This run uses the ASAP7 PDK with modified .lib files. The gates' delay, capacitance and power values were changed, so the results differ from those of the original ASAP7. The other PDK files (.lef, .gds, wire RC) are unchanged.

==> src/rtl/timer_ctrl.sv <==
// Programmable interval timer with a prescaler, a compare match, periodic and
// one-shot modes, a level interrupt and a small register read/write port.
module timer_ctrl #(
  parameter logic [15:0] PRESC_RST = 16'd0,
  parameter logic [15:0] CMP_RST   = 16'hFFFF
) (
  input  logic        clk_i,
  input  logic        rst_ni,
  input  logic        wr_en_i,
  input  logic        rd_en_i,
  input  logic [1:0]  addr_i,
  input  logic [15:0] wdata_i,
  output logic [15:0] rdata_o,
  input  logic        irq_ack_i,
  output logic        irq_o,
  output logic        running_o
);

  localparam int unsigned DW = 16;
  localparam int unsigned AW = 2;
  localparam int unsigned CW = 3;

  localparam logic [AW-1:0] ADDR_CTRL  = AW'(0);
  localparam logic [AW-1:0] ADDR_PRESC = AW'(1);
  localparam logic [AW-1:0] ADDR_CMP   = AW'(2);
  localparam logic [AW-1:0] ADDR_COUNT = AW'(3);

  // CTRL bit positions
  localparam int unsigned EN_BIT  = 0;
  localparam int unsigned PER_BIT = 1;
  localparam int unsigned IRQ_BIT = 2;

  typedef enum logic [1:0] {
    IDLE = 2'b00,
    RUN  = 2'b01,
    DONE = 2'b10
  } state_e;

  state_e         state_q, state_d;
  logic [CW-1:0]  ctrl_q, ctrl_d;
  logic [DW-1:0]  presc_q, presc_d;
  logic [DW-1:0]  cmp_q, cmp_d;
  logic [DW-1:0]  count_q, count_d;
  logic [DW-1:0]  pcnt_q, pcnt_d;
  logic           pending_q, pending_d;
  logic           irq_q, irq_d;
  logic           running_q, running_d;
  logic [DW-1:0]  rdata_q, rdata_d;

  logic wr_ctrl_c, wr_presc_c, wr_cmp_c, wr_count_c;
  logic stop_c, presc_hit_c, tick_c, match_c;

  // Decode writes and derive the prescaler tick / compare match for this cycle
  always_comb begin
    wr_ctrl_c   = wr_en_i && (addr_i == ADDR_CTRL);
    wr_presc_c  = wr_en_i && (addr_i == ADDR_PRESC);
    wr_cmp_c    = wr_en_i && (addr_i == ADDR_CMP);
    wr_count_c  = wr_en_i && (addr_i == ADDR_COUNT);
    stop_c      = wr_ctrl_c && !wdata_i[EN_BIT];
    presc_hit_c = (pcnt_q >= presc_q);
    // A COUNT load or a disable in the same cycle suppresses the tick
    tick_c      = (state_q == RUN) && presc_hit_c && !wr_count_c && !stop_c;
    match_c     = tick_c && (count_q == cmp_q);
  end

  // FSM state register
  always_ff @(posedge clk_i or negedge rst_ni) begin
    if (!rst_ni) begin
      state_q <= IDLE;
    end else begin
      state_q <= state_d;
    end
  end

  // FSM next-state: register writes take priority over a one-shot completion
  always_comb begin
    state_d = state_q;
    if (stop_c) begin
      state_d = IDLE;
    end else if (wr_ctrl_c && (state_q != RUN)) begin
      state_d = RUN;
    end else if (match_c && !ctrl_q[PER_BIT]) begin
      state_d = DONE;
    end
  end

  // FSM outputs and datapath next values
  always_comb begin
    ctrl_d    = ctrl_q;
    presc_d   = presc_q;
    cmp_d     = cmp_q;
    count_d   = count_q;
    pcnt_d    = pcnt_q;
    pending_d = pending_q;
    rdata_d   = rdata_q;

    // Prescaler runs only in RUN; reaching PRESC wraps it and yields a tick
    if (state_q == RUN) begin
      pcnt_d = presc_hit_c ? '0 : pcnt_q + DW'(1);
    end

    if (irq_ack_i) begin
      pending_d = 1'b0;
    end

    // Tick: advance COUNT or handle the compare match (match beats ack)
    if (tick_c) begin
      if (match_c) begin
        pending_d = 1'b1;
        if (ctrl_q[PER_BIT]) begin
          count_d = '0;
        end else begin
          ctrl_d[EN_BIT] = 1'b0;
        end
      end else begin
        count_d = count_q + DW'(1);
      end
    end

    if (wr_ctrl_c) begin
      if (wdata_i[EN_BIT] && (state_q == RUN)) begin
        ctrl_d[IRQ_BIT:PER_BIT] = wdata_i[IRQ_BIT:PER_BIT];
      end else begin
        ctrl_d = wdata_i[CW-1:0];
        if (wdata_i[EN_BIT]) begin
          pcnt_d  = '0;
          count_d = '0;
        end
      end
    end

    if (wr_presc_c) begin
      presc_d = wdata_i;
    end

    if (wr_cmp_c) begin
      cmp_d = wdata_i;
    end

    if (wr_count_c) begin
      count_d = wdata_i;
      pcnt_d  = '0;
    end

    // Reads see the pre-write register values
    if (rd_en_i) begin
      case (addr_i)
        ADDR_CTRL:  rdata_d = {10'd0, pending_q, state_q, ctrl_q};
        ADDR_PRESC: rdata_d = presc_q;
        ADDR_CMP:   rdata_d = cmp_q;
        default:    rdata_d = count_q;
      endcase
    end

    running_d = (state_d == RUN);
    irq_d     = pending_d && ctrl_d[IRQ_BIT];
  end

  // Datapath and output registers
  always_ff @(posedge clk_i or negedge rst_ni) begin
    if (!rst_ni) begin
      ctrl_q    <= '0;
      presc_q   <= PRESC_RST;
      cmp_q     <= CMP_RST;
      count_q   <= '0;
      pcnt_q    <= '0;
      pending_q <= 1'b0;
      irq_q     <= 1'b0;
      running_q <= 1'b0;
      rdata_q   <= '0;
    end else begin
      ctrl_q    <= ctrl_d;
      presc_q   <= presc_d;
      cmp_q     <= cmp_d;
      count_q   <= count_d;
      pcnt_q    <= pcnt_d;
      pending_q <= pending_d;
      irq_q     <= irq_d;
      running_q <= running_d;
      rdata_q   <= rdata_d;
    end
  end

  assign rdata_o   = rdata_q;
  assign irq_o     = irq_q;
  assign running_o = running_q;

endmodule

==> config.mk <==
export PLATFORM = asap7
export DESIGN_NAME = timer_ctrl
export DESIGN_NICKNAME = d
export VERILOG_FILES = /design/src/rtl/timer_ctrl.sv
export SDC_FILE = /design/constraint.sdc
export NUM_CORES = 1
export LEC_CHECK = 0
export BC_NLDM_LIB_FILES = /design/modified/asap7sc7p5t_AO_RVT_FF_nldm_211120.lib /design/modified/asap7sc7p5t_INVBUF_RVT_FF_nldm_220122.lib /design/modified/asap7sc7p5t_OA_RVT_FF_nldm_211120.lib /design/modified/asap7sc7p5t_SIMPLE_RVT_FF_nldm_211120.lib /design/modified/asap7sc7p5t_SEQ_RVT_FF_nldm_220123.lib
export BUFFER_PORTS_ARGS = -buffer_cell BUFx2_ASAP7_75t_R
export CAP_MARGIN = 20
export CORE_UTILIZATION = 55
export CORNER = BC
export DETAILED_ROUTE_END_ITERATION = 12
export PLACE_DENSITY_LB_ADDON = 0.25
export SLEW_MARGIN = 20
export SYNTH_ARGS = -nofsm -noshare
export SYNTH_HDL_FRONTEND = slang
export SYNTH_SLANG_ARGS = --single-unit
==> constraint.sdc <==
# times in ps, capacitances in fF
create_clock -name clk_i -period 280 [get_ports clk_i]
set_input_delay 84 -clock clk_i [delete_from_list [all_inputs] [get_ports clk_i]]
set_output_delay 84 -clock clk_i [all_outputs]
set_load 5 [all_outputs]
==> asap7_excerpts/config.mk <==
# Some lines of asap7/config.mk
# A value set with ?= is a default, which the design's own settings replace.
export DONT_USE_CELLS          = *x1p*_ASAP7* *xp*_ASAP7*
export DONT_USE_CELLS          += SDF* ICG*
export PLACE_DENSITY ?= 0.60
export MIN_ROUTING_LAYER       ?= M2
export MIN_CLK_ROUTING_LAYER   ?= M4
export MAX_ROUTING_LAYER       ?= M7
==> asap7_excerpts/tech.lef <==
# Some lines of asap7/lef/asap7_tech_1x_201209.lef
LAYER M2
  TYPE ROUTING ;
  DIRECTION HORIZONTAL ;
  WIDTH 0.018 ;
  PITCH 0.045 0.036 ;
END M2
LAYER M3
  TYPE ROUTING ;
  DIRECTION VERTICAL ;
  PITCH 0.036 ;
  WIDTH 0.018 ;
END M3
LAYER M4
  TYPE ROUTING ;
  DIRECTION HORIZONTAL ;
  PITCH 0.048 ;
  WIDTH 0.024 ;
END M4
LAYER M5
  TYPE ROUTING ;
  DIRECTION VERTICAL ;
  PITCH 0.048 ;
  WIDTH 0.024 ;
END M5
LAYER M6
  TYPE ROUTING ;
  DIRECTION HORIZONTAL ;
  PITCH 0.064 ;
  WIDTH 0.032 ;
END M6
LAYER M7
  TYPE ROUTING ;
  DIRECTION VERTICAL ;
  PITCH 0.064 ;
  WIDTH 0.032 ;
  TYPE ROUTING ;
  DIRECTION VERTICAL ;
END M7
# Some lines of asap7/lef/asap7sc7p5t_28_R_1x_220121a.lef
SITE asap7sc7p5t
  CLASS CORE ;
  SIZE 0.054 BY 0.270 ;
END asap7sc7p5t
==> asap7_excerpts/setRC.tcl <==
# Some lines of asap7/setRC.tcl
# Resistance in kohm and capacitance in fF, per um of wire. Final timing uses extracted values instead.
set_layer_rc -layer M2 -resistance 4.62311E-02 -capacitance 1.84542E-01
set_layer_rc -layer M3 -resistance 3.63251E-02 -capacitance 1.53955E-01
set_layer_rc -layer M4 -resistance 2.03083E-02 -capacitance 1.89434E-01
set_layer_rc -layer M5 -resistance 1.93005E-02 -capacitance 1.71593E-01
set_layer_rc -layer M6 -resistance 1.18619E-02 -capacitance 1.76146E-01
set_layer_rc -layer M7 -resistance 1.25311E-02 -capacitance 1.47030E-01
set_wire_rc -signal -resistance 3.23151E-02 -capacitance 1.73323E-01
set_wire_rc -clock -resistance 5.13971E-02 -capacitance 1.44549E-01
==> asap7_excerpts/modified/cells.lib <==
/* modified .lib: these are not the original PDK's values */
/* An excerpt, not the whole library; the values are the modified ones that the flow read. It holds,
   for a selection of cell families, the type with the most instances after synthesis of the first
   run. Some cells of the worst setup path after layout of the first run are included. Some of that
   path's arcs have their delay table, with only the index points near the path's slews and loads.
   Further tables are examples, with their first few index points only. All files have the units and
   conditions of the first. Everything else is left out. */
/* /design/modified/asap7sc7p5t_AO_RVT_FF_nldm_211120.lib (modified) */
library (asap7sc7p5t_AO_RVT_FF_nldm_211120) {
  delay_model : table_lookup;
  capacitive_load_unit (1,ff);
  leakage_power_unit : "1pW";
  time_unit : "1ps";
  voltage_unit : "1V";
  input_threshold_pct_fall : 50;
  input_threshold_pct_rise : 50;
  nom_voltage : 0.77;
  output_threshold_pct_fall : 50;
  output_threshold_pct_rise : 50;
  slew_lower_threshold_pct_fall : 10;
  slew_lower_threshold_pct_rise : 10;
  slew_upper_threshold_pct_fall : 90;
  slew_upper_threshold_pct_rise : 90;
  lu_table_template (delay_template_7x7_x1) {
    variable_1 : input_net_transition;
    variable_2 : total_output_net_capacitance;
  }
  power_lut_template (power_template_7x7_x1) {
    variable_1 : input_transition_time;
    variable_2 : total_output_net_capacitance;
  }
  cell (AO21x1_ASAP7_75t_R) {
    area : 0.08748;
    leakage_power () {
      value : 114.821;
    }
    pin (Y) {
      direction : output;
      function : "(A1 * A2) + (B)";
      timing () {
        related_pin : "A1";
        timing_sense : positive_unate;
        timing_type : combinational;
        cell_rise (delay_template_7x7_x1) {
          index_1 ("5, 10, 20");
          index_2 ("0.72, 1.44");
          values ( \
            "10.2136, 12.0977", \
            "10.9408, 12.8281", \
            "12.1449, 14.0667" \
          );
        }
      }
      internal_power () {
        related_pin : "B";
        when : "(!A1 * !A2)";
        rise_power (power_template_7x7_x1) {
          index_1 ("5, 10");
          index_2 ("0.72, 1.44, 2.88");
          values ( \
            "0.107124, 0.112164, 0.116534", \
            "0.101981, 0.106127, 0.110651" \
          );
        }
      }
    }
    pin (A1) {
      direction : input;
      capacitance : 0.886611;
    }
    pin (A2) {
      direction : input;
      capacitance : 0.906867;
    }
    pin (B) {
      direction : input;
      capacitance : 0.907282;
    }
  }
}
/* /design/modified/asap7sc7p5t_INVBUF_RVT_FF_nldm_220122.lib (modified) */
library (asap7sc7p5t_INVBUF_RVT_FF_nldm_211120) {
  lu_table_template (delay_template_7x7_x1) {
    variable_1 : input_net_transition;
    variable_2 : total_output_net_capacitance;
  }
  cell (BUFx2_ASAP7_75t_R) {
    area : 0.0729;
    leakage_power () {
      value : 101.765;
    }
    pin (Y) {
      direction : output;
      function : "A";
      timing () {
        related_pin : "A";
        timing_sense : positive_unate;
        timing_type : combinational;
        cell_rise (delay_template_7x7_x1) {
          index_1 ("5, 10, 20");
          index_2 ("1.44, 2.88, 5.76");
          values ( \
            "12.9613, 15.2973, 19.4394", \
            "14.5188, 16.8487, 20.9934", \
            "17.2788, 19.5942, 23.7283" \
          );
        }
      }
    }
    pin (A) {
      direction : input;
      capacitance : 0.698221;
    }
  }
  cell (INVx1_ASAP7_75t_R) {
    area : 0.04374;
    leakage_power () {
      value : 42.7272;
    }
    pin (Y) {
      direction : output;
      function : "!A";
      timing () {
        related_pin : "A";
        timing_sense : negative_unate;
        timing_type : combinational;
        cell_rise (delay_template_7x7_x1) {
          index_1 ("5, 10, 20");
          index_2 ("0.72, 1.44, 2.88");
          values ( \
            "5.0451, 6.96343, 10.7198", \
            "6.48081, 8.59696, 12.3364", \
            "8.51261, 11.3235, 15.7528" \
          );
        }
      }
    }
    pin (A) {
      direction : input;
      capacitance : 0.786273;
    }
  }
}
/* /design/modified/asap7sc7p5t_OA_RVT_FF_nldm_211120.lib (modified) */
library (asap7sc7p5t_OA_RVT_FF_nldm_211120) {
  lu_table_template (delay_template_7x7_x1) {
    variable_1 : input_net_transition;
    variable_2 : total_output_net_capacitance;
  }
  cell (OA211x2_ASAP7_75t_R) {
    area : 0.11664;
    leakage_power () {
      value : 143.93;
    }
    pin (Y) {
      direction : output;
      function : "(A1 * B * C) + (A2 * B * C)";
      timing () {
        related_pin : "A1";
        timing_sense : positive_unate;
        timing_type : combinational;
        cell_rise (delay_template_7x7_x1) {
          index_1 ("5, 10, 20");
          index_2 ("1.44, 2.88, 5.76");
          values ( \
            "19.1654, 22.0211, 26.7375", \
            "20.5709, 23.3318, 28.071", \
            "23.277, 26.1049, 30.8262" \
          );
        }
      }
    }
    pin (A1) {
      direction : input;
      capacitance : 0.752221;
    }
    pin (A2) {
      direction : input;
      capacitance : 0.792882;
    }
    pin (B) {
      direction : input;
      capacitance : 0.607454;
    }
    pin (C) {
      direction : input;
      capacitance : 0.621693;
    }
  }
}
/* /design/modified/asap7sc7p5t_SIMPLE_RVT_FF_nldm_211120.lib (modified) */
library (asap7sc7p5t_SIMPLE_RVT_FF_nldm_250407) {
  lu_table_template (delay_template_7x7) {
    variable_1 : input_net_transition;
    variable_2 : total_output_net_capacitance;
  }
  power_lut_template (power_template_7x7) {
    variable_1 : input_transition_time;
    variable_2 : total_output_net_capacitance;
  }
  cell (AND2x2_ASAP7_75t_R) {
    area : 0.08748;
    cell_leakage_power : 90.4756;
    leakage_power () {
      value : 90.4756;
    }
    pin (Y) {
      direction : output;
      function : "(A * B)";
      timing () {
        related_pin : "B";
        timing_sense : positive_unate;
        timing_type : combinational;
        cell_rise (delay_template_7x7) {
          index_1 ("5, 10, 20, 40");
          index_2 ("1.44, 2.88");
          values ( \
            "8.58603, 10.0678", \
            "9.44437, 10.9197", \
            "11.0177, 12.4922", \
            "13.098, 14.6023" \
          );
        }
      }
    }
    pin (A) {
      direction : input;
      capacitance : 0.593803;
    }
    pin (B) {
      direction : input;
      capacitance : 0.605862;
    }
  }
  cell (NAND2x1_ASAP7_75t_R) {
    area : 0.08748;
    cell_leakage_power : 83.246;
    leakage_power () {
      value : 83.246;
    }
    pin (Y) {
      direction : output;
      function : "(!A) + (!B)";
      timing () {
        related_pin : "A";
        timing_sense : negative_unate;
        timing_type : combinational;
        cell_rise (delay_template_7x7) {
          index_1 ("5, 10");
          index_2 ("0.72, 1.44, 2.88");
          values ( \
            "4.80806, 6.04946, 8.46257", \
            "5.82427, 7.07308, 9.50262" \
          );
        }
      }
    }
    pin (A) {
      direction : input;
      capacitance : 1.4782;
    }
    pin (B) {
      direction : input;
      capacitance : 1.48035;
    }
  }
  cell (NOR2x1_ASAP7_75t_R) {
    area : 0.08748;
    cell_leakage_power : 36.2396;
    leakage_power () {
      value : 36.2396;
    }
    pin (Y) {
      direction : output;
      function : "(!A * !B)";
      timing () {
        related_pin : "A";
        timing_sense : negative_unate;
        timing_type : combinational;
        cell_rise (delay_template_7x7) {
          index_1 ("5, 10");
          index_2 ("0.72, 1.44, 2.88");
          values ( \
            "4.25595, 5.44087, 7.75843", \
            "5.02041, 6.24315, 8.57231" \
          );
        }
      }
    }
    pin (A) {
      direction : input;
      capacitance : 1.24196;
    }
    pin (B) {
      direction : input;
      capacitance : 1.25878;
    }
  }
  cell (OR2x6_ASAP7_75t_R) {
    area : 0.17496;
    pin (Y) {
      direction : output;
      function : "(A) + (B)";
      timing () {
        related_pin : "B";
        timing_sense : positive_unate;
        timing_type : combinational;
        cell_fall (delay_template_7x7) {
          index_1 ("10, 20, 40");
          index_2 ("2.88, 5.76");
          values ( \
            "20.3676, 22.4666", \
            "22.7852, 24.8793", \
            "26.7697, 28.9241" \
          );
        }
      }
    }
    pin (A) {
      direction : input;
      capacitance : 1.25764;
    }
    pin (B) {
      direction : input;
      capacitance : 1.25228;
    }
  }
  cell (OR3x1_ASAP7_75t_R) {
    area : 0.08748;
    cell_leakage_power : 98.289;
    leakage_power () {
      value : 98.289;
    }
    pin (Y) {
      direction : output;
      function : "(A) + (B) + (C)";
      timing () {
        related_pin : "C";
        timing_sense : positive_unate;
        timing_type : combinational;
        cell_fall (delay_template_7x7) {
          index_1 ("5, 10, 20, 40");
          index_2 ("2.88, 5.76");
          values ( \
            "27.6375, 35.3138", \
            "28.5551, 36.237", \
            "30.3157, 38.0043", \
            "33.1844, 40.9817" \
          );
        }
      }
    }
    pin (A) {
      direction : input;
      capacitance : 0.738675;
    }
    pin (B) {
      direction : input;
      capacitance : 0.692901;
    }
    pin (C) {
      direction : input;
      capacitance : 0.730283;
    }
  }
  cell (OR4x1_ASAP7_75t_R) {
    area : 0.10206;
    pin (Y) {
      direction : output;
      function : "(A) + (B) + (C) + (D)";
      timing () {
        related_pin : "B";
        timing_sense : positive_unate;
        timing_type : combinational;
        cell_fall (delay_template_7x7) {
          index_1 ("20, 40, 80");
          index_2 ("0.72, 1.44, 2.88, 5.76, 11.52");
          values ( \
            "27.8992, 30.8823, 35.7736, 44.0187, 58.7097", \
            "31.9031, 35.0022, 39.9676, 48.3243, 63.0422", \
            "38.2255, 41.3875, 46.477, 55.0032, 70.0293" \
          );
        }
      }
    }
    pin (A) {
      direction : input;
      capacitance : 0.742331;
    }
    pin (B) {
      direction : input;
      capacitance : 0.693419;
    }
    pin (C) {
      direction : input;
      capacitance : 0.691937;
    }
    pin (D) {
      direction : input;
      capacitance : 0.712401;
    }
  }
  cell (OR5x1_ASAP7_75t_R) {
    area : 0.11664;
    pin (Y) {
      direction : output;
      function : "(A) + (B) + (C) + (D) + (E)";
      timing () {
        related_pin : "A";
        timing_sense : positive_unate;
        timing_type : combinational;
        cell_fall (delay_template_7x7) {
          index_1 ("10, 20, 40");
          index_2 ("2.88, 5.76");
          values ( \
            "35.5188, 44.364", \
            "38.1167, 46.9578", \
            "43.3919, 52.228" \
          );
        }
      }
    }
    pin (A) {
      direction : input;
      capacitance : 0.641094;
    }
    pin (B) {
      direction : input;
      capacitance : 0.5904;
    }
    pin (C) {
      direction : input;
      capacitance : 0.588136;
    }
    pin (D) {
      direction : input;
      capacitance : 0.588594;
    }
    pin (E) {
      direction : input;
      capacitance : 0.634663;
    }
  }
  cell (TIEHIx1_ASAP7_75t_R) {
    area : 0.04374;
    cell_leakage_power : 0.709174;
    leakage_power () {
      value : 0.709174;
    }
    pin (H) {
      direction : output;
      function : "1";
    }
  }
  cell (XNOR2x1_ASAP7_75t_R) {
    area : 0.17496;
    pin (Y) {
      direction : output;
      function : "(A * B) + (!A * !B)";
      timing () {
        related_pin : "B";
        timing_sense : non_unate;
        timing_type : combinational;
        cell_rise (delay_template_7x7) {
          index_1 ("20, 40");
          index_2 ("0.72, 1.44, 2.88");
          values ( \
            "8.80547, 10.6965, 14.0969", \
            "11.0436, 13.3087, 17.2718" \
          );
        }
      }
    }
    pin (A) {
      direction : input;
      capacitance : 2.10153;
    }
    pin (B) {
      direction : input;
      capacitance : 2.12405;
    }
  }
  cell (XNOR2x2_ASAP7_75t_R) {
    area : 0.16038;
    cell_leakage_power : 196.044;
    leakage_power () {
      value : 196.044;
    }
    pin (Y) {
      direction : output;
      function : "(A * B) + (!A * !B)";
      internal_power () {
        related_pin : "B";
        rise_power (power_template_7x7) {
          index_1 ("5, 10");
          index_2 ("1.44, 2.88");
          values ( \
            "1.23001, 1.24942", \
            "1.21826, 1.23651" \
          );
        }
      }
    }
    pin (A) {
      direction : input;
      capacitance : 1.3528;
    }
    pin (B) {
      direction : input;
      capacitance : 1.26792;
    }
  }
}
/* /design/modified/asap7sc7p5t_SEQ_RVT_FF_nldm_220123.lib (modified) */
library (asap7sc7p5t_SEQ_RVT_FF_nldm_220123) {
  lu_table_template (delay_template_7x7) {
    variable_1 : input_net_transition;
    variable_2 : total_output_net_capacitance;
  }
  power_lut_template (passive_power_template_7x1) {
    variable_1 : input_transition_time;
  }
  cell (DFFASRHQNx1_ASAP7_75t_R) {
    area : 0.37908;
    leakage_power () {
      value : 122.029;
    }
    pin (QN) {
      direction : output;
      function : "IQN";
      timing () {
        related_pin : "CLK";
        timing_sense : non_unate;
        timing_type : rising_edge;
        cell_fall (delay_template_7x7) {
          index_1 ("20, 40");
          index_2 ("2.88, 5.76");
          values ( \
            "36.7914, 43.7256", \
            "39.7704, 46.7103" \
          );
        }
      }
    }
    pin (CLK) {
      direction : input;
      capacitance : 0.62894;
      internal_power () {
        when : "(!D * !RESETN * !SETN * !QN)";
        rise_power (passive_power_template_7x1) {
          index_1 ("5, 10");
          values ( \
            "0.30774, 0.303287" \
          );
        }
      }
    }
    pin (D) {
      direction : input;
      capacitance : 0.779286;
    }
    pin (RESETN) {
      direction : input;
      capacitance : 1.00364;
    }
    pin (SETN) {
      direction : input;
      capacitance : 1.45558;
    }
    ff (IQN,IQNN) {
      clear : "!SETN";
      clocked_on : "CLK";
      next_state : "!D";
      preset : "!RESETN";
    }
  }
}
Results with the modified .lib:
# Use of the excerpt's cells after synthesis of the first run
[synth_cells_by_type]
columns = ["cell", "n", "area_um2"]
rows = [
  ["DFFASRHQNx1", 88, 33.359],
  ["AO21x1", 68, 5.949],
  ["INVx1", 63, 2.756],
  ["NOR2x1", 44, 3.849],
  ["XNOR2x2", 28, 4.491],
  ["AND2x2", 27, 2.362],
  ["NAND2x1", 24, 2.100],
  ["BUFx2", 24, 1.750],
  ["OR3x1", 22, 1.925],
  ["OA211x2", 19, 2.216],
  ["OR4x1", 5, 0.510],
  ["OR5x1", 3, 0.350],
  ["OR2x6", 1, 0.175],
  ["XNOR2x1", 1, 0.175],
  ["TIEHIx1", 1, 0.044],
  ["types not in the excerpt (18)", 111, 13.151],
  ["total", 529, 75.160],
]

# Slew, load and delay along the final worst setup path of the first run
# With extracted wires. A load is pins plus wire; the timer also models wire resistance, so a delay can differ from the table's value at that load.
[layout_path_start]
path_type = "reg2reg"
launch_clock_arrival_ps = 52.2
[layout_arcs]
columns = ["cell", "arc", "edges", "input_wire_delay_ps", "in_slew_ps", "load_cap_fF", "arc_delay_ps"]
rows = [
  ["DFFASRHQNx1", "CLK->QN", "rise->fall", 0.0, 23.2, 3.43, 38.3],
  ["OR4x1", "B->Y", "fall->fall", 0.6, 22.3, 1.65, 32.0],
  ["OR5x1", "A->Y", "fall->fall", 0.1, 15.6, 3.35, 38.2],
  ["OR4x2", "B->Y", "fall->fall", 0.5, 27.0, 4.84, 42.7],
  ["OR4x1", "B->Y", "fall->fall", 0.8, 23.3, 3.69, 38.6],
  ["OR2x6", "B->Y", "fall->fall", 0.4, 27.0, 4.35, 25.2],
  ["OR3x1", "C->Y", "fall->fall", 0.2, 10.3, 2.99, 28.7],
  ["XNOR2x1", "B->Y", "fall->rise", 0.4, 21.4, 0.65, 8.8],
  ["AND2x2", "B->Y", "rise->rise", 0.0, 12.2, 0.85, 9.2],
]
[layout_capture]
arrival_time_ps = 317.0
t_required_ps = 322.2
path_slack_ps = 5.2

Results with the modified .lib:
==> results by group, run 1 <==
Outcome
  • Status: completed

Drt
  • Drt via density: 7.27
  • WL M4: 171 µm
  • M2 WL: 566 µm
  • DRT iter0 DRCs: 192
  • Via count: 5,514
  • Drt drc: 0
  • WL M3: 788 µm
  • Antenna-violating nets left: 0
  • Highest Signal Layer: M5
  • DR WL/cell: 2.07 µm
  • WL final: 1570 µm
  • Drt first pass iters: 4

Layout
  • Final Util: 66.1%
  • Nets@finish: 692
  • Synth-to-Final Area Change: 15.8%
  • Layout cell share with drive strength beyond 1: 29.8%
  • Diode count: 0
  • # fillers: 664

Yosys
  • Top cell type's share of synthesized area: 44.4%
  • Synth cell types: 33
  • Synth Cell Area: 75.2 µm²
  • Syn Inst Count: 529
  • Register area share after synthesis: 44.4%
  • Synth warn: 1
  • Syn avg cell area: 0.142 µm²
  • Yosys reg bits: 88
  • Top cells by area, synth: DFFASRHQNx1 44%, AO21x1 7.9%, XNOR2x2 6.0%
  • Dominant cell type by area after synthesis: DFFASRHQNx1

Placement
  • DP Worst Slack: 0.372 ps
  • DP HPWL: 1220 µm
  • RD Place Congestion: 0.573
  • Port bufs: 40

Worst setup path
  • Crit Path Class: flop to flop
  • Reg2reg end: pcnt_q[15]
  • Worst reg-to-reg setup slack: 5 ps
  • CP Launch Point: pcnt_q[2]
  • Worst Path Required: 322 ps
  • Critical Path Start Type: flop
  • Critical path peak fanout: 5
  • Endpoint type of the worst setup path: flop
  • Critical R2R Launch: pcnt_q[2]
  • Arr. time, crit path: 317 ps
  • Reg2reg path depth: 8

Power and ir drop
  • Psw: 551 µW
  • Cell Int Power: 796 µW
  • Pleak: 46.6 nW
  • Clk network pwr share: 26.0%
  • Switching fraction of total power: 40.9%
  • Seq pwr share: 39.3%
  • Maximum VDD drop: 0.00627 V
  • PD cells: 15,500 mW/mm²
  • Tot Pwr: 1.35 mW
  • Comb pwr share: 34.6%

Timing
  • Clock Skews: 4.74 ps
  • Crit share post-route: 98.1%
  • Slew @ Worst Pin: 98.3 ps
  • Endpoints failing hold: 0
  • Final min period: 275 ps
  • Post-route setup slack: 5.20 ps
  • Slew headroom: 69.3%
  • Final number of max-transition violations: 0
  • Setup TNS: 0 ps
  • Fmax: 3640 MHz
  • RSZ-0062 raised after global routing: no
  • Final setup fails: 0

Clocking
  • TritonCTS clock tree: done
  • Clock-pin slew on the worst setup and hold paths: 23 ps
  • Cts hold-fix bufs: 0
  • Num CTS Buffers: 9
  • CTS Root Cell: BUFx4
  • Bufs on Longest Clock Path: 2
  • Sink Count: 88
  • Clock H-tree levels: 3
  • Worst skew pair latency: 54 ps

Worst hold path
  • Min-Delay Path Class: flop to flop
  • Endpoint, Worst Hold: rdata_o[11]
  • Hold-critical path depth: 1
  • HP Start: rdata_o[11]

GRT
  • Largest net degree at the start of global routing: 46
  • Vias in the first global route: 5,048
  • First-pass GRT wire length: 2500 µm
  • GRT Util Overall: 10.3%
  • Remaining Overflow, GRT: 0

Floorplanning
  • # IOs: 41
  • Initial core utilization: 57.1%
  • Core box area: 132 µm²
  • Die X: 13.7 µm
  • Die span in y: 13.7 µm
  • Full die area: 187 µm²
  • Row count: 42

Flow run
  • Maxcap violations: 0
==> cell type report <==
type | count | area, µm² | share of cell area (%)
timing repair buffer | 66 | 5.48 | 6.30
inverter | 63 | 2.76 | 3.17
tie | 88 | 3.85 | 4.42
multi-input combinational | 353 | 37.3 | 42.9
clock inverter | 6 | 0.598 | 0.687
sequential | 88 | 33.4 | 38.3
clock buffer | 10 | 1.24 | 1.42
tap | 84 | 2.45 | 2.81
==> Yosys cell counts, drive strengths merged <==
master	count
NAND2	24
AND2	27
AOI21	11
XNOR2	29
AO211	2
AND4	8
OA31	2
AND5	3
AO222	1
OR3	24
AO22	10
NOR2	44
BUF	24
DFFASRHQN	88
OA211	19
AO21	68
OR2	11
AO32	9
OA222	7
OR5	3
AOI22	2
OAI21	3
TIEHI	1
INV	63
OA22	1
AO221	6
OA21	16
AOI211	1
OR4	5
AND3	17
==> through the flow <==
stage,hold WS (ps),cell area (µm²),instances
2_1_floorplan,29.1,79.1,616
3_3_place_gp,30.2,85.1,741
3_5_place_dp,30.7,85.1,741
4_1_cts,30.9,86.9,757
5_1_grt,31.8,87.0,758
6_report,30.8,87.0,758
==> flip-flops by register name, summed over array words and instances, names as in the netlist <==
signal     flops
cmp_q         16
count_q       16
rdata_o       16
presc_q       16
pcnt_q        16
irq_o          1
ctrl_q         3
pending_q      1
running_o      1
state_q        2
==> cell usage in the layout, fill, tap and decap left out, drive strengths merged <==
master     count
DFFASRHQN     88
TIEHI         88
BUF           76
INV           69
AO21          68
NOR2          44
XNOR2         29
AND2          27
NAND2         24
OR3           24
OA211         19
AND3          17
OA21          16
AOI21         11
OR2           11
AO22          10
AO32           9
AND4           8
OA222          7
AO221          6
OR4            5
AND5           3
OR5            3
OAI21          3
AOI22          2
AO211          2
OA31           2
OA22           1
AO222          1
AOI211         1
==> power by group through the flow <==
stage	Clock, mW	Combinational [mW]	Sequential, mW
floorplan	0	0.376	0.529
global placement	0	0.460	0.536
detailed placement	0	0.464	0.539
CTS	0.351	0.465	0.528
global route	0.365	0.483	0.535
finish	0.351	0.466	0.530
==> worst max path at each step <==
stage	slack, ps	to	cells after the start
after detailed placement	0.4	pcnt_q[15]	8
final	5	pcnt_q[15]	8
after CTS	0.3	pcnt_q[15]	8
after floorplan	0.3	count_q[14]	10
after global placement	4	pcnt_q[15]	8
after global routing	0.2	pcnt_q[15]	8
==> cells by family (layout without fill, tap and decap cells) <==
group	Yosys count	count (layout)	share of synthesized area (%)
AO/OA/AOI/OAI	158	158	23.4
AND/OR/NAND/NOR	166	166	20.0
other	1	88	0.0582
buffers and inverters	87	145	5.99
XOR/XNOR	29	29	6.21
flip-flops	88	88	44.4
==> what timing repair did <==
item,CTS,global route
setup endpoints to repair,1,1
hold endpoints to repair,0,0
setup buffers,0,1
pin swaps,2,3
resized for setup,1,0
==> metal layers <==
| metal | vias to the layer above | global-route usage, % |
|---|---|---|
| M7 | - | 0 |
| M6 | 0 | 0 |
| M4 | 42 | 2.14 |
| M3 | 381 | 20.8 |
| M5 | 0 | 3.21 |
| M1 | 2027 | - |
| M2 | 3064 | 24.2 |
==> worst max-delay path, cell delays in order, from the launching register on <==
cell         delay [ps]
DFFASRHQNx1          38
OR4x1                32
OR5x1                38
OR4x2                43
OR4x1                39
OR2x6                25
OR3x1                29
XNOR2x1               9
AND2x2                9
Power figures use the tool's default switching activity.
==> inputs of run 2 (changes only) <==
==> constraint.sdc (replaced) <==
# times in ps, capacitances in fF
create_clock -name clk_i -period 225 [get_ports clk_i]
set_input_delay 67.5 -clock clk_i [delete_from_list [all_inputs] [get_ports clk_i]]
set_output_delay 67.5 -clock clk_i [all_outputs]
set_load 5 [all_outputs]
Results with the modified .lib:
==> results by group, run 2 (same netlist as run 1, synthesis figures left out) <==
Timing
  • Clock Skews: 4.10 ps (was 4.74 ps)
  • Final setup fails: 37 (was 0)
  • Crit share post-route: 111% (was 98.1%)
  • Setup TNS: -465 ps (was 0 ps)
  • Final number of max-transition violations: 0 (unchanged)
  • RSZ-0062 raised after global routing: yes (was no)
  • Post-route setup slack: -25.6 ps (was 5.20 ps)
  • Fmax: 3990 MHz (was 3640 MHz)
  • Slew @ Worst Pin: 144 ps (was 98.3 ps)
  • Slew headroom: 55.2% (was 69.3%)
  • Final min period: 251 ps (was 275 ps)
  • Endpoints failing hold: 0 (unchanged)

GRT
  • Largest net degree at the start of global routing: 62 (was 46)
  • Vias in the first global route: 5,349 (was 5,048)
  • First-pass GRT wire length: 2660 µm (was 2500 µm)
  • GR peak layer: M2 (unchanged)
  • Global Route M4 Usage: 2.41% (was 2.14%)
  • GRT Util Overall: 10.9% (was 10.3%)
  • Remaining Overflow, GRT: 0 (unchanged)
  • GR Util M2: 25.6% (was 24.2%)
  • M3 Usage GRT: 22.5% (was 20.8%)

Floorplanning
  • # IOs: 41 (unchanged)
  • Full die area: 187 µm² (unchanged)
  • Die X: 13.7 µm (unchanged)
  • Die span in y: 13.7 µm (unchanged)
  • Row count: 42 (unchanged)
  • Core box area: 132 µm² (unchanged)
  • Initial core utilization: 57.1% (unchanged)

Drt
  • WL final: 1660 µm (was 1570 µm)
  • DRT iter0 DRCs: 182 (was 192)
  • Drt drc: 0 (unchanged)
  • Drt first pass iters: 3 (was 4)
  • DR WL/cell: 2.02 µm (was 2.07 µm)
  • Drt via density: 6.97 (was 7.27)
  • Via count: 5,730 (was 5,514)
  • Antenna-violating nets left: 0 (unchanged)

Worst setup path
  • Crit path buf inv count: 1 (was 0)
  • Critical path peak fanout: 6 (was 5)
  • Arr. time, crit path: 292 ps (was 317 ps)
  • CP cell instances: XNOR2x2 > OA211x2 > OA211x2 > AO221x1 > AOI211x1 > BUFx3 > OA31x2 > OA211x2 > AO221x1 (was OR4x1 > OR5x1 > OR4x2 > OR4x1 > OR2x6 > OR3x1 > XNOR2x1 > AND2x2)
  • Critical-path top delay cell: DFFASRHQNx1 (was OR4x2)
  • Crit-path leading delay family: compound AO/OA/AOI/OAI gates (was simple AND/OR/NAND/NOR gates)
  • Cell repeated most along the worst path: OA211x2 (was OR4x1)
  • Critical Path Start Type: flop (unchanged)
  • Endpoint type of the worst setup path: flop (unchanged)
  • Crit Path Class: flop to flop (unchanged)
  • Max incr delay on CP: 36 ps (was 43 ps)
  • Worst Path Required: 266 ps (was 322 ps)

Power and ir drop
  • Clk network pwr share: 23.4% (was 26.0%)
  • Pleak: 55.2 nW (was 46.6 nW)
  • Comb pwr share: 39.8% (was 34.6%)
  • Psw: 669 µW (was 551 µW)
  • Maximum VDD drop: 0.00835 V (was 0.00627 V)
  • Cell Int Power: 1.06 mW (was 796 µW)
  • Switching fraction of total power: 38.7% (was 40.9%)
  • Tot Pwr: 1.73 mW (was 1.35 mW)
  • Seq pwr share: 36.8% (was 39.3%)
  • PD cells: 18,600 mW/mm² (was 15,500 mW/mm²)

Placement
  • DP HPWL: 1270 µm (was 1220 µm)
  • DP Worst Slack: -26.4 ps (was 0.372 ps)
  • Port bufs: 40 (unchanged)
  • RD Place Congestion: 0.574 (was 0.573)

Outcome
  • Status: complete, but fails checks (was completed)
  • Failing checks: negative setup slack

Clocking
  • Num CTS Buffers: 9 (unchanged)
  • Cts hold-fix bufs: 0 (unchanged)
  • Clock-pin slew on the worst setup and hold paths: 22 ps (was 23 ps)
  • Bufs on Longest Clock Path: 2 (unchanged)
  • Worst skew pair latency: 52 ps (was 54 ps)
  • Clock H-tree levels: 3 (unchanged)
  • TritonCTS clock tree: done (unchanged)
  • CTS Root Cell: BUFx4 (unchanged)
  • Sink Count: 88 (unchanged)

Layout
  • Nets@finish: 757 (was 692)
  • Final Util: 70.8% (was 66.1%)
  • Most frequent cells in the layout: 88 x DFFASRHQNx1, 88 x TIEHIx1, 81 x BUFx3 (was 88 x DFFASRHQNx1, 88 x TIEHIx1, 68 x AO21x1)
  • Layout cell share with drive strength beyond 1: 36.7% (was 29.8%)
  • Synth-to-Final Area Change: 24.1% (was 15.8%)
  • Diode count: 0 (unchanged)

Worst hold path
  • Min-Delay Path Class: primary input to flop (was flop to flop)

Flow run
  • Maxcap violations: 0 (unchanged)
## run 2: per-layer routing
layer  share of wire, %  wire, µm
M7                    0         0
M6                    0         0
M5                  2.3        38
M4                   12       206
M3                   50       836
M2                   35       576
## run 2: cell type report
cell class                 instances  area [µm²]
fill                             673        38.4
multi-input combinational        356        38.0
sequential                        88        33.4
timing repair buffer             128        11.0
tie                               88        3.85
inverter                          63        2.81
tap                               84        2.45
clock buffer                      14        1.66
clock inverter                     1      0.0729
## run 2: what timing repair did
item	4_1_cts	5_1_grt
setup buffers	5	3
gates cloned	3	0
setup endpoints to repair	37	37
resized for setup	8	0
pin swaps	29	7
## run 2: worst reg2reg max path, stage delays in order, from the launching register on
cell         delay [ps]
DFFASRHQNx1          36
XNOR2x2              23
OA211x2              27
OA211x2              26
AO221x1              22
AOI211x1             28
BUFx3                25
OA31x2               21
OA211x2              19
AO221x1              13
## run 2: worst paths after layout
check | from | to | slack [ps] | depth (start not counted)
min reg2reg | rdata_o[15] | rdata_o[15] | 30 | 1
min | irq_ack_i | pending_q | 25 | 2
min in group asynchronous | rst_ni | count_q[12] | 41 | 2
max | pcnt_q[6] | count_q[13] | -26 | 9
max reg2reg | pcnt_q[6] | count_q[13] | -26 | 9
max in group asynchronous | rst_ni | cmp_q[1] | 134 | 2
## run 2: stage by stage
step                hold WS [ps]  instance area [µm²]  cells
floorplan                   29.1                 79.7    616
CTS                         23.9                 93.1    820
detailed placement          30.7                 90.3    798
global placement            30.0                 90.3    798
global route                22.1                 93.3    822
finish                      25.1                 93.3    822
## run 2: power by group through the flow
| stage | registers (mW) | clock network (mW) | logic, mW |
|---|---|---|---|
| after floorplan | 0.658 | 0 | 0.482 |
| after global placement | 0.647 | 0 | 0.663 |
| after detailed placement | 0.649 | 0 | 0.669 |
| after CTS | 0.637 | 0.406 | 0.687 |
| after global routing | 0.644 | 0.423 | 0.712 |
| final | 0.638 | 0.404 | 0.688 |
==> inputs of run 3 (changes only) <==
--- a/config.mk
+++ b/config.mk
@@ -11,6 +11,7 @@
 export CORE_UTILIZATION = 55
 export CORNER = BC
 export DETAILED_ROUTE_END_ITERATION = 12
+export MAX_ROUTING_LAYER = M5
 export PLACE_DENSITY_LB_ADDON = 0.25
 export SLEW_MARGIN = 20
 export SYNTH_ARGS = -nofsm -noshare
Results with the modified .lib:
==> results by group, run 3 (same netlist as run 1, synthesis figures left out) <==
Outcome
  • Status: complete, but fails checks (unchanged)
  • Failing checks: negative setup slack (unchanged)

Timing
  • RSZ-0062 raised after global routing: yes (unchanged)
  • Slew headroom: 48.9% (was 55.2%)
  • Slew @ Worst Pin: 163 ps (was 144 ps)
  • Crit share post-route: 111% (about the same)
  • Clock Skews: 3.80 ps (was 4.10 ps)
  • Post-route setup slack: -25.8 ps (was -25.6 ps)
  • Endpoints failing hold: 0 (unchanged)
  • Worst hold slack: 24.4 ps (was 25.1 ps)
  • Fmax: 3990 MHz (about the same)
  • Final min period: 251 ps (about the same)
  • Final setup fails: 35 (was 37)
  • Final number of max-transition violations: 0 (unchanged)

GRT
  • Vias in the first global route: 5,243 (was 5,349)
  • Remaining Overflow, GRT: 0 (unchanged)
  • GRT Util Overall: 13.8% (was 10.9%)
  • Largest net degree at the start of global routing: 62 (unchanged)
  • First-pass GRT wire length: 2580 µm (was 2660 µm)

Floorplanning
  • Initial core utilization: 57.1% (unchanged)
  • Die span in y: 13.7 µm (unchanged)
  • # IOs: 41 (unchanged)
  • Row count: 42 (unchanged)
  • Full die area: 187 µm² (unchanged)
  • Die X: 13.7 µm (unchanged)
  • Core box area: 132 µm² (unchanged)

Worst hold path
  • Min-Delay Path Class: primary input to flop (unchanged)

Clocking
  • Sink Count: 88 (unchanged)
  • Num CTS Buffers: 9 (unchanged)
  • Clock H-tree levels: 3 (unchanged)
  • Clock-pin slew on the worst setup and hold paths: 22 ps (about the same)
  • TritonCTS clock tree: done (unchanged)
  • Cts hold-fix bufs: 0 (unchanged)
  • Worst skew pair latency: 52 ps (about the same)
  • CTS Root Cell: BUFx4 (unchanged)
  • Bufs on Longest Clock Path: 2 (unchanged)

Worst setup path
  • CP cell instances: XNOR2x2 > OA211x2 > OA211x2 > AO221x1 > AOI211x1 > BUFx3 > OA31x2 > OA211x2 > AO221x1 (unchanged)
  • Critical Path Start Type: flop (unchanged)
  • Crit-path leading delay family: compound AO/OA/AOI/OAI gates (unchanged)
  • Critical path peak fanout: 6 (unchanged)
  • Worst Path Required: 267 ps (was 266 ps)
  • Endpoint type of the worst setup path: flop (unchanged)
  • Crit path buf inv count: 1 (unchanged)
  • Arr. time, crit path: 293 ps (was 292 ps)
  • Critical-path top delay cell: DFFASRHQNx1 (unchanged)
  • Cell repeated most along the worst path: OA211x2 (unchanged)
  • Crit Path Class: flop to flop (unchanged)
  • Max incr delay on CP: 36 ps (about the same)

Drt
  • DRT iter0 DRCs: 212 (was 182)
  • Drt first pass iters: 4 (was 3)
  • Drt drc: 0 (unchanged)
  • DR WL/cell: 1.96 µm (was 2.02 µm)
  • Via count: 5,709 (was 5,730)
  • WL final: 1610 µm (was 1660 µm)
  • Drt via density: 6.95 (was 6.97)
  • Antenna-violating nets left: 0 (unchanged)

Layout
  • Layout cell share with drive strength beyond 1: 36.5% (was 36.7%)
  • Final Util: 70.8% (about the same)
  • Synth-to-Final Area Change: 24.1% (about the same)
  • Register Area: 33.4 µm² (unchanged)
  • Diode count: 0 (unchanged)
  • Most frequent cells in the layout: 88 x DFFASRHQNx1, 88 x TIEHIx1, 79 x BUFx3 (was 88 x DFFASRHQNx1, 88 x TIEHIx1, 81 x BUFx3)
  • # fillers: 683 (was 673)
  • Nets@finish: 755 (was 757)
  • Footprint of the multi-input gates: 37.8 µm² (was 38.0 µm²)

Power and ir drop
  • PD cells: 18,800 mW/mm² (was 18,600 mW/mm²)
  • Pleak: 55.3 nW (was 55.2 nW)
  • Maximum VDD drop: 0.00826 V (was 0.00835 V)

Placement
  • DP Worst Slack: -26.6 ps (was -26.4 ps)
  • RD Place Congestion: 0.629 (was 0.574)
  • DP HPWL: 1260 µm (was 1270 µm)
  • Port bufs: 40 (unchanged)

Flow run
  • Maxcap violations: 0 (unchanged)
[run 3: layer usage]
metal | global-route usage (%) | routed length (µm)
M2 | 25.2 | 563
M3 | 21.2 | 800
M4 | 2.60 | 210
M5 | 2.97 | 35
M6 | - | 0
M7 | - | 0
[run 3: area by class of cell]
type | count | share of cell area, %
tap | 84 | 2.63
sequential | 88 | 35.8
clock buffer | 16 | 2.11
multi-input combinational | 355 | 40.6
timing repair buffer | 127 | 11.8
tie | 88 | 4.13
inverter | 63 | 3.02
[run 3: stage by stage]
step / total power [mW] / instances / cell area, µm² / TNS (ps)
finish: 1.76 / 821 / 93.3 / -453
global route: 1.81 / 821 / 93.3 / -557
CTS: 1.76 / 820 / 93.1 / -376
detailed placement: 1.32 / 798 / 90.3 / -620
global placement: 1.31 / 798 / 90.3 / -486
floorplan: 1.14 / 616 / 79.7 / -426
[run 3: timing repair]
action	in CTS	in global routing
pin swaps	21	3
endpoints found under the hold margin	0	0
gates cloned	2	0
setup endpoints to repair	37	37
resized for setup	6	2
setup buffers	4	1
[run 3: final timing paths]
path,slack (ps),cells past startpoint,to,startpoint
worst min register to register,31,1,rdata_o[15],rdata_o[15]
min in group asynchronous,41,2,count_q[12],rst_ni
max in group asynchronous,136,2,cmp_q[3],rst_ni
worst max register to register,-26,9,count_q[13],pcnt_q[6]
worst max-delay path,-26,9,count_q[13],pcnt_q[6]
worst min-delay path,24,2,pending_q,irq_ack_i
[run 3: worst reg2reg max path, stage by stage (launching register included)]
cell and delay (ps):
DFFASRHQNx1 36, XNOR2x2 23, OA211x2 28, OA211x2 27
AO221x1 22, AOI211x1 28, BUFx3 25, OA31x2 21
OA211x2 19, AO221x1 13
[run 3: power breakdown]
group	internal (mW)	leakage (nW)	switching [mW]
registers	0.530	6.37	0.107
logic	0.357	47.1	0.325
clock network	0.202	1.86	0.234
